--- src/rtl/alu_arbiter.sv ---
// Round-robin arbiter sharing one combinational ALU between two requesters,
// one operation in flight. Define ALU_ARB_STATS_EN to add per-requester grant counters.
module alu_arbiter #(
    parameter int REGSIZE = 64
) (
    input  logic               clk,
    input  logic               rst_n,
    input  logic [1:0]         req_valid,
    output logic [1:0]         req_ready,
    input  logic [REGSIZE-1:0] req_a0,
    input  logic [REGSIZE-1:0] req_b0,
    input  logic [REGSIZE-1:0] req_a1,
    input  logic [REGSIZE-1:0] req_b1,
    input  logic [3:0]         req_ctl0,
    input  logic [3:0]         req_ctl1,
    output logic [REGSIZE-1:0] alu_in1,
    output logic [REGSIZE-1:0] alu_in2,
    output logic [3:0]         alu_ctl,
    input  logic [REGSIZE-1:0] alu_result,
    input  logic               alu_zero,
    output logic [1:0]         resp_valid,
    input  logic [1:0]         resp_ready,
    output logic [REGSIZE-1:0] resp_result,
    output logic               resp_zero
`ifdef ALU_ARB_STATS_EN
    ,
    output logic [31:0]        stat_grant0,
    output logic [31:0]        stat_grant1
`endif
);

    typedef enum logic {IDLE = 1'b0, RESP = 1'b1} state_t;

    state_t state;
    logic   last;
    logic   gnt;
    logic   grant_any;
    logic   grant_idx;

    // On contention the requester that did not win last time goes first.
    always_comb begin
        grant_any = (state == IDLE) && (req_valid != 2'b00);
        grant_idx = (req_valid == 2'b11) ? ~last : req_valid[1];
    end

    always_comb begin
        req_ready = 2'b00;
        alu_in1   = '0;
        alu_in2   = '0;
        alu_ctl   = 4'b0000;
        if (grant_any) begin
            req_ready[grant_idx] = 1'b1;
            alu_in1 = grant_idx ? req_a1   : req_a0;
            alu_in2 = grant_idx ? req_b1   : req_b0;
            alu_ctl = grant_idx ? req_ctl1 : req_ctl0;
        end
    end

    always_comb begin
        resp_valid = 2'b00;
        if (state == RESP) begin
            resp_valid[gnt] = 1'b1;
        end
    end

    always_ff @(posedge clk or negedge rst_n) begin
        if (!rst_n) begin
            state       <= IDLE;
            last        <= 1'b1;
            gnt         <= 1'b0;
            resp_result <= '0;
            resp_zero   <= 1'b0;
        end else begin
            case (state)
                IDLE: begin
                    if (grant_any) begin
                        resp_result <= alu_result;
                        resp_zero   <= alu_zero;
                        gnt         <= grant_idx;
                        last        <= grant_idx;
                        state       <= RESP;
                    end
                end
                RESP: begin
                    if (resp_ready[gnt]) begin
                        state <= IDLE;
                    end
                end
                default: state <= IDLE;
            endcase
        end
    end

`ifdef ALU_ARB_STATS_EN
    function automatic logic [31:0] sat_inc(input logic [31:0] c);
        return (c == 32'hFFFF_FFFF) ? c : c + 32'd1;
    endfunction

    always_ff @(posedge clk or negedge rst_n) begin
        if (!rst_n) begin
            stat_grant0 <= '0;
            stat_grant1 <= '0;
        end else if (grant_any) begin
            if (grant_idx) begin
                stat_grant1 <= sat_inc(stat_grant1);
            end else begin
                stat_grant0 <= sat_inc(stat_grant0);
            end
        end
    end
`endif

endmodule

--- config.mk ---
export PLATFORM = ihp-sg13g2
export DESIGN_NAME = alu_arbiter
export DESIGN_NICKNAME = d
export VERILOG_FILES = /design/src/rtl/alu_arbiter.sv
export SDC_FILE = /design/constraint.sdc
export NUM_CORES = 1
export LEC_CHECK = 0
export ABC_AREA = 1
export BUFFER_PORTS_ARGS = -buffer_cell sg13g2_buf_4
export CAP_MARGIN = 20
export CORE_MARGIN = 17
export CORE_UTILIZATION = 25
export CTS_BUF_LIST = sg13g2_buf_8
export CTS_CLUSTER_DIAMETER = 50
export CTS_CLUSTER_SIZE = 7
export DETAILED_ROUTE_END_ITERATION = 6
export PLACE_DENSITY = 0.58
export REMOVE_ABC_BUFFERS = 1
export SETUP_SLACK_MARGIN = 0.5
export SKIP_CTS_REPAIR_TIMING = 1
export SLEW_MARGIN = 20
export SYNTH_ARGS = -nofsm -noshare
export SYNTH_HDL_FRONTEND = slang
export SYNTH_SLANG_ARGS = --single-unit
--- constraint.sdc ---
create_clock -name clk -period 0.9 [get_ports clk]
set_input_delay 0 -clock clk [delete_from_list [all_inputs] [get_ports clk]]
set_output_delay 0 -clock clk [all_outputs]
set_load 0.03 [all_outputs]
==> run metrics, run 1 <==
status=finished, violations left; failing checks=hold timing, fanout limit, setup timing; routed wire length per instance=33.52 um; H-tree depth=4; Critical Path Slowest Stage Cell=dfrbpq_2; total CTS buffers=17; commonest non-fill, non-tap cell in the layout=buf_4; yosys warns=1; DRT Pass-1 Iters=5; Fin. Hold Viols=65; Metal4 wire length=1.164 mm; Worst R2R End=resp_result[59]; slew margin rel.=90.65%; Area contributors post-synth=dfrbpq_1, nand2_1, nand4_1; Distinct cells, synth=19; core box area=38970 um^2; GRT Total Usage=10.99%; post-route cell area=23640 um^2; placed cells=1425; Worst VDD drop=22.59 mV; Clock Latency Late Sink=0.22 ns; Req. time, crit path=0.90 ns; crit path DAT=1.20 ns; antenna violations before repair=0; Final Cycle Share=132.9%; clock root buffer=buf_8; Worst-path clk slew=0.03 ns; Ports=536; DIE WIDTH=232.6 um; combinational share of power=70.2%; WHS Endpoint=resp_result[32]; PnR worst setup slack=-0.2957 ns; Max Clk Rate=0.8363 GHz; DR vias=8275; reg2reg path depth=12; Int Power=19.38 mW; worst path buffer plus inverter count=5; Initial Utilization=25.31%; Cell Count, Final, Fillers Out=1491; final setup fails=200; RD Place Congestion=0.6853; vias in the first global route=8422; CTS sink cnt=68; vias per cell=5.550; min cycle time layout=1.196 ns; final core utilization=60.66%; largest net degree at the start of global routing=17; clock network power share=7.7%; Leak=1308 nW; Antenna Violating Nets Remaining=0; Critical Path Fanout Max=8; crit start category=flip-flop; R2R Setup Slk=-0.29 ns; die area=54110 um^2; Synth top area share=33.78%; first-iteration detailed-routing DRC count=526; fraction of layout cells with a size suffix above 1=59.96%; global-route wire length before repair=66.07 mm; unrepaired setup endpoints after global routing=true; die height=232.6 um; kind of cell adding the most delay to the critical path=simple AND/OR/NAND/NOR gates; most used cell, CP=buf_8; count of final max-slew check failures=0; total of max-cap violations=0; Syn-to-layout area delta=139.7%; crit path cell chain=inv_4 -> nor2b_2 -> buf_8 -> buf_2 -> buf_8 -> nand3_1 -> nand2_2 -> buf_8; worst hold-check path type=primary input to flip-flop; Worst Setup End Kind=output port; setup TNS=-40.87 ns; final hold slack=-0.06750 ns; post-DP HPWL=41.03 mm; Seq cells post-synth=68; hold depth=3; Crit Path Category=flip-flop to output port; Clock Skew=0.002205 ns; IO Port Bufs=535; mapped cell area=9861 um^2; max incr delay on CP=0.19 ns; Metal3 Wirelength=25.54 mm; Seq/Total Area, Yosys=33.78%; Mapped Cells=767; P_sw=10.61 mW; WL final=49.97 mm; Worst R2R Start=state; placed cell area=18880 um^2; # diodes=0; max-fanout violation count=1; Worst-Margin Slew=0.2344 ns; final net count=1816; commonest cells after routing, fill and taps aside=buf_4, buf_8, nand2_2; Metal2 WL=23.23 mm; area leader, netlist=dfrbpq_1; synthesized area per cell=12.86 um^2; Overflow after GRT=0; Well Taps=0; hold_sp=alu_result[32]; Placement Setup Slack=-0.4635 ns; Residual DRC=0; CTS tree=done; switching share of total power=35.39%; Row Count=52; Clock Tree Buf Depth=2; PD cells=1269 nW/um^2; Flop pwr share=22.1%
==> cells by family after synthesis <==
logic type      Yosys count  synth area share, %
simple gates            472                42.30
buf+inv                 160                17.76
flops                    68                33.78
compound gates           67                6.164
==> routing by layer <==
metal | vias up | GRT usage (%) | part of all wire [%]
Metal1 | 4141 | - | -
Metal4 | 4 | 0.1607 | 2.3
Metal5 | - | 0 | 0.084
Metal3 | 208 | 20.89 | 51
Metal2 | 3922 | 23.01 | 46
==> cell type report <==
cell class | count | area, um^2
clock buffers | 17 | 401.0
clock inverters | 12 | 65.32
fillers | 1998 | 15330
inverters | 71 | 395.5
multi-input cells | 539 | 5316
flip-flops and latches | 68 | 3333
repair buffers | 784 | 14130
==> flip-flops by register name (all words and copies together), names as in the netlist <==
register,cells
state,1
resp_result,64
gnt,1
resp_zero,1
last,1
==> tightest hold or removal path: cells and delay by family <==
kind / cells / cell delay [ns]
AND/OR/NAND/NOR: 1 / 0.03
AO/OA/AOI/OAI: 1 / 0.04
buffers and inverters: 1 / 0.06
==> worst max-delay path by stage <==
| stage | from | endpoint | slack [ns] | depth (start not counted) |
|---|---|---|---|---|
| 6_report | state | alu_in1[30] | -0.30 | 8 |
| 5_1_grt | state | alu_in1[7] | -0.37 | 9 |
| 4_1_cts | state | alu_in1[50] | -0.71 | 10 |
| 3_5_place_dp | state | alu_in1[50] | -0.46 | 10 |
| 3_3_place_gp | state | alu_in2[59] | -0.02 | 8 |
| 2_1_floorplan | state | alu_ctl[0] | -2.84 | 4 |
==> stage by stage <==
stage / hold slack (ns) / power [mW]
2_1_floorplan: 0.09701 / 9.832
3_3_place_gp: 0.1639 / 21.27
3_5_place_dp: 0.1672 / 21.38
4_1_cts: -0.07322 / 23.77
5_1_grt: -0.08251 / 31.22
6_report: -0.06750 / 29.99
==> cells in the mapped netlist <==
cell type  count
buf_1         32
buf_16         2
buf_2         15
buf_4          5
buf_8         35
dfrbpq_1      68
inv_1         69
inv_2          1
inv_4          1
nand2_1      199
nand2_2        2
nand2b_1       2
nand3_1      133
nand3b_1       1
nand4_1      132
nor2_1         1
nor2_2         1
nor2b_2        1
o21ai_1       67
==> power groups by stage <==
stage | registers [mW] | clock network, mW | logic (mW)
6_report | 6.63 | 2.32 | 21.0
5_1_grt | 6.74 | 2.48 | 22.0
4_1_cts | 6.62 | 2.34 | 14.8
3_5_place_dp | 6.64 | 0 | 14.7
3_3_place_gp | 6.60 | 0 | 14.7
2_1_floorplan | 6.45 | 0 | 3.39
No activity file was read; power rests on OpenSTA's default activity.
==> inputs of run 2 (changes only) <==
CTS_CLUSTER_DIAMETER = unset   (was 50)
clock period = 1.5 ns   (was 0.9 ns; I/O delays follow)
==> run 2 against run 1 <==
Compared with the run above:
- the flow finishes with violations (fanout limit)
- die area unchanged
- cell count grew 0.67%
- worst hold slack better by 0.093 ns
- clock skew rose by 0.0055 ns
- non-clock buffer count increased by 10
- global-route usage decreased by 0.18 points
- via count decreased by 0.53%
- utilization down 2.2 points
- register-to-register slack better by 0.72 ns
- final area is 3.6% lower
- sequential share of layout area grew 0.53 points
==> run metrics, run 2 (synthesized netlist as in run 1, its figures left out) <==
routed wire length per instance=33.60 um; Clock Tree Buf Depth=2; total CTS buffers=17; Req. time, crit path=1.50 ns; Leak=1332 nW; Worst R2R End=resp_result[40]; max-fanout violation count=1; Antenna Violating Nets Remaining=0; commonest non-fill, non-tap cell in the layout=buf_4; crit start category=flip-flop; Syn-to-layout area delta=131.0%; die height=232.6 um; vias in the first global route=8163; final setup fails=0; IO Port Bufs=535; Worst-path clk slew=0.03 ns; Worst Setup End Kind=output port; post-DP HPWL=40.52 mm; H-tree depth=4; Overflow after GRT=0; Fin. Hold Viols=0; Biggest register=resp_result; Metal3 Wirelength=24.90 mm; core box area=38970 um^2; clock root buffer=buf_8; CTS sink cnt=68; WL final=50.43 mm; Ports=536; placed cell area=17510 um^2; antenna violations before repair=0; number of fill cells=2035; Pwr Total=16.36 mW; fraction of layout cells with a size suffix above 1=52.56%; DIE WIDTH=232.6 um; final core utilization=58.45%; Final Cycle Share=83.00%; Residual DRC=0; vias per cell=5.484; # diodes=0; Cell Count, Final, Fillers Out=1501; Well Taps=0; Worst VDD drop=22.81 mV; Metal2 WL=23.96 mm; crit path DAT=1.24 ns; WHS Endpoint=state; Worst-Margin Slew=0.2586 ns; DRT Pass-1 Iters=4; slew margin rel.=89.69%; largest net degree at the start of global routing=17; Metal4 wire length=1.419 mm; Critical Path Fanout Max=8; placed cells=1378; hold depth=3; Clock Latency Late Sink=0.23 ns; setup TNS=0 ns; Clock Skew=0.007733 ns; PnR worst setup slack=0.2551 ns; GRT Total Usage=10.80%; hold_sp=resp_ready[1]; CTS tree=done; status=finished, violations left; reg2reg path depth=9; count of final max-slew check failures=0; Crit Path Category=flip-flop to output port; min cycle time layout=1.245 ns; DR vias=8231; total of max-cap violations=0; final hold slack=0.02575 ns; post-route cell area=22780 um^2; RD Place Congestion=0.6809; commonest cells after routing, fill and taps aside=buf_4, buf_8, nand3_1; Worst R2R Start=state; global-route wire length before repair=64.33 mm; PD cells=718.1 nW/um^2; Initial Utilization=25.31%; Row Count=52; final net count=1826; first-iteration detailed-routing DRC count=478; Max Clk Rate=0.8033 GHz; Placement Setup Slack=0.3126 ns; R2R Setup Slk=0.43 ns; unrepaired setup endpoints after global routing=true; die area=54110 um^2; max reg flops=64; worst hold-check path type=primary input to flip-flop; failing checks=fanout limit
==> run 2: cell types whose count changed in the layout (fill, tap and decap cells not counted) <==
| cell | before | now |
|---|---|---|
| dlygate4sd3_1 | 1 | 66 |
| nand2_1 | 52 | 87 |
| nand2_2 | 149 | 114 |
| buf_8 | 227 | 201 |
| buf_16 | 51 | 26 |
| buf_2 | 52 | 31 |
| buf_1 | 62 | 76 |
| buf_4 | 408 | 411 |
| nor2_1 | 0 | 1 |
| nor2_2 | 2 | 1 |
==> run 2: worst max path at each step <==
stage | cells past startpoint | slack, ns | startpoint | to
floorplan | 4 | -2.24 | state | alu_ctl[0]
global placement | 8 | 0.34 | last | alu_in1[39]
detailed placement | 8 | 0.31 | last | alu_in1[39]
CTS | 8 | 0.04 | last | alu_in1[39]
global route | 9 | 0.11 | last | alu_in1[48]
finish | 8 | 0.26 | state | alu_in2[26]
==> run 2: final cells by class <==
| type | count | area (um^2) | area share, % |
|---|---|---|---|
| Timing Repair Buffer | 794 | 13400 | 58.81 |
| Multi-Input combinational cell | 539 | 5186 | 22.77 |
| Sequential cell | 68 | 3333 | 14.63 |
| Clock buffer | 17 | 401.0 | 1.761 |
| Inverter | 71 | 395.5 | 1.737 |
| Clock inverter | 12 | 65.32 | 0.2868 |
==> run 2: power breakdown <==
| part | switching (mW) | internal, mW | total [mW] |
|---|---|---|---|
| clock | 0.548 | 0.848 | 1.40 |
| combinational | 5.23 | 5.76 | 11.0 |
| sequential | 0.314 | 3.66 | 3.97 |
| total | 6.09 | 10.3 | 16.4 |
==> run 2: critical path: stages, from the launching register on <==
cell      delay, ns
dfrbpq_2       0.19
inv_4          0.04
nor2b_2        0.15
buf_8          0.12
buf_2          0.10
buf_2          0.13
nand3_1        0.15
nand2_2        0.06
buf_8          0.09
==> run 2: layer usage <==
layer	track usage, %	vias to the layer above	share of wire (%)
Metal5	0	-	0.29
Metal3	20.18	197	49
Metal1	-	4163	-
Metal2	23.00	3863	48
Metal4	0.2411	8	2.8
==> inputs of run 3 (changes only) <==
clock period = 1.3 ns   (was 1.5 ns; I/O delays follow)
==> run 3 against run 2 <==
Compared with the run above:
- the flow still finishes with violations (fanout limit)
- first-iteration DRC count grew 18%
- utilization is 1.9 points higher
- register-to-register slack got worse by 0.33 ns
- count of clock-buffer cells in the layout is the same
- non-clock buffer count is 15 higher
- clock power grew 15%
- final area rose by 3.3%
- critical endpoint is now alu_in2[24]
- highest routed layer unchanged
==> run metrics, run 3 (synthesized netlist as in run 1, its figures left out) <==
final net count=1841; final hold slack=0.01305 ns; global-route wire length before repair=64.89 mm; crit path from=last; Leak=1309 nW; WL final=51.03 mm; largest net degree at the start of global routing=17; total of max-cap violations=0; Clock Tree Buf Depth=2; clock network power share=8.1%; total CTS buffers=17; final setup fails=0; max-fanout violation count=1; P_sw=7.255 mW; Worst-path clk slew=0.03 ns; vias in the first global route=8216; commonest cells after routing, fill and taps aside=buf_4, buf_8, nand2_2; clock root buffer=buf_8; combinational share of power=68.8%; post-route cell area=23520 um^2; CTS tree=done; crit path DAT=1.22 ns; area of the multi-input gates=5302 um^2; Syn-to-layout area delta=138.5%; commonest non-fill, non-tap cell in the layout=buf_4; die area=54110 um^2; Worst Setup End Kind=output port; Worst VDD drop=27.52 mV; Final Cycle Share=93.91%; Clock Latency Late Sink=0.23 ns; Worst R2R Start=state; final core utilization=60.36%; H-tree depth=4; first-iteration detailed-routing DRC count=565; RD Place Congestion=0.6764; min cycle time layout=1.221 ns; vias per cell=5.533; Metal3 Wirelength=24.81 mm; Max Clk Rate=0.8191 GHz; unrepaired setup endpoints after global routing=true; DRT Pass-1 Iters=4; crit start category=flip-flop; Critical Path Fanout Max=7; CTS sink cnt=68; DR vias=8388; hold_sp=resp_ready[1]; Ports=536; PD cells=844.2 nW/um^2; antenna violations before repair=0; Biggest register=resp_result; DIE WIDTH=232.6 um; Metal4 wire length=1.063 mm; slew margin rel.=90.63%; Overflow after GRT=0; GRT Total Usage=10.79%; max reg flops=64; status=finished, violations left; Metal2 WL=25.07 mm; Pwr Total=19.86 mW; Cell Count, Final, Fillers Out=1516; Worst-Margin Slew=0.2349 ns; Fin. Hold Viols=0; Row Count=52; number of fill cells=1965; post-DP HPWL=40.00 mm; switching share of total power=36.54%; core box area=38970 um^2; # diodes=0; Crit Path Category=flip-flop to output port; failing checks=fanout limit; Well Taps=0; count of final max-slew check failures=0; Clock Skew=0.002607 ns; Req. time, crit path=1.30 ns; fraction of layout cells with a size suffix above 1=55.08%; Antenna Violating Nets Remaining=0; die height=232.6 um; Int Power=12.60 mW; Residual DRC=0; Sequential cell area=3333 um^2; Initial Utilization=25.31%; Flop pwr share=23.1%; routed wire length per instance=33.66 um; placed cell area=17660 um^2; placed cells=1381; IO Port Bufs=535; worst hold-check path type=primary input to flip-flop
run 3: cell count changes in the layout (fill, tap and decap cells not counted), sizes merged:
| cell | change |
|---|---|
| buf | +15 |
run 3: per-layer routing:
metal | global-route usage, % | vias up | share of wire [%]
Metal5 | 0 | - | 0.18
Metal1 | - | 4200 | -
Metal3 | 20.13 | 186 | 49
Metal4 | 0.01607 | 4 | 2.1
Metal2 | 23.22 | 3998 | 49
run 3: final cells by class:
type / count / area share [%]
Sequential cell: 68 / 14.17
Clock inverter: 12 / 0.2777
Multi-Input combinational cell: 539 / 22.54
Timing Repair Buffer: 809 / 59.63
Inverter: 71 / 1.674
Clock buffer: 17 / 1.705
run 3: metrics by stage:
step	TNS, ns	setup WS, ns
global route	-0.06123	-0.02628
detailed placement	0	0.1225
finish	0	0.07918
floorplan	-485.54	-2.443
CTS	-4.760	-0.1301
global placement	0	0.1377
run 3: path summary, 6_finish.rpt:
kind                                         to  slack, ns  depth (start not counted)
worst max-delay path                alu_in2[24]       0.08                         10
worst max register to register  resp_result[58]       0.10                         12
max in group asynchronous       resp_result[59]       0.88                          3
worst min register to register   resp_result[9]       0.30                          2
worst min-delay path                      state       0.01                          3
min in group asynchronous        resp_result[2]       0.11                          2
run 3: critical path, stage by stage, from the launching register on:
cell      delay (ns)
dfrbpq_1        0.17
inv_2           0.04
nand2_2         0.10
nand2_2         0.07
buf_2           0.08
buf_8           0.09
buf_1           0.08
buf_2           0.10
nand3_1         0.11
nand2_2         0.06
buf_8           0.09
run 3: power by group through the flow:
stage / clock (mW) / sequential [mW] / combinational [mW]
2_1_floorplan: 0 / 5.13 / 3.07
3_3_place_gp: 0 / 4.56 / 9.00
3_5_place_dp: 0 / 4.59 / 8.99
4_1_cts: 1.61 / 4.57 / 9.02
5_1_grt: 1.74 / 4.67 / 14.3
6_report: 1.61 / 4.59 / 13.7
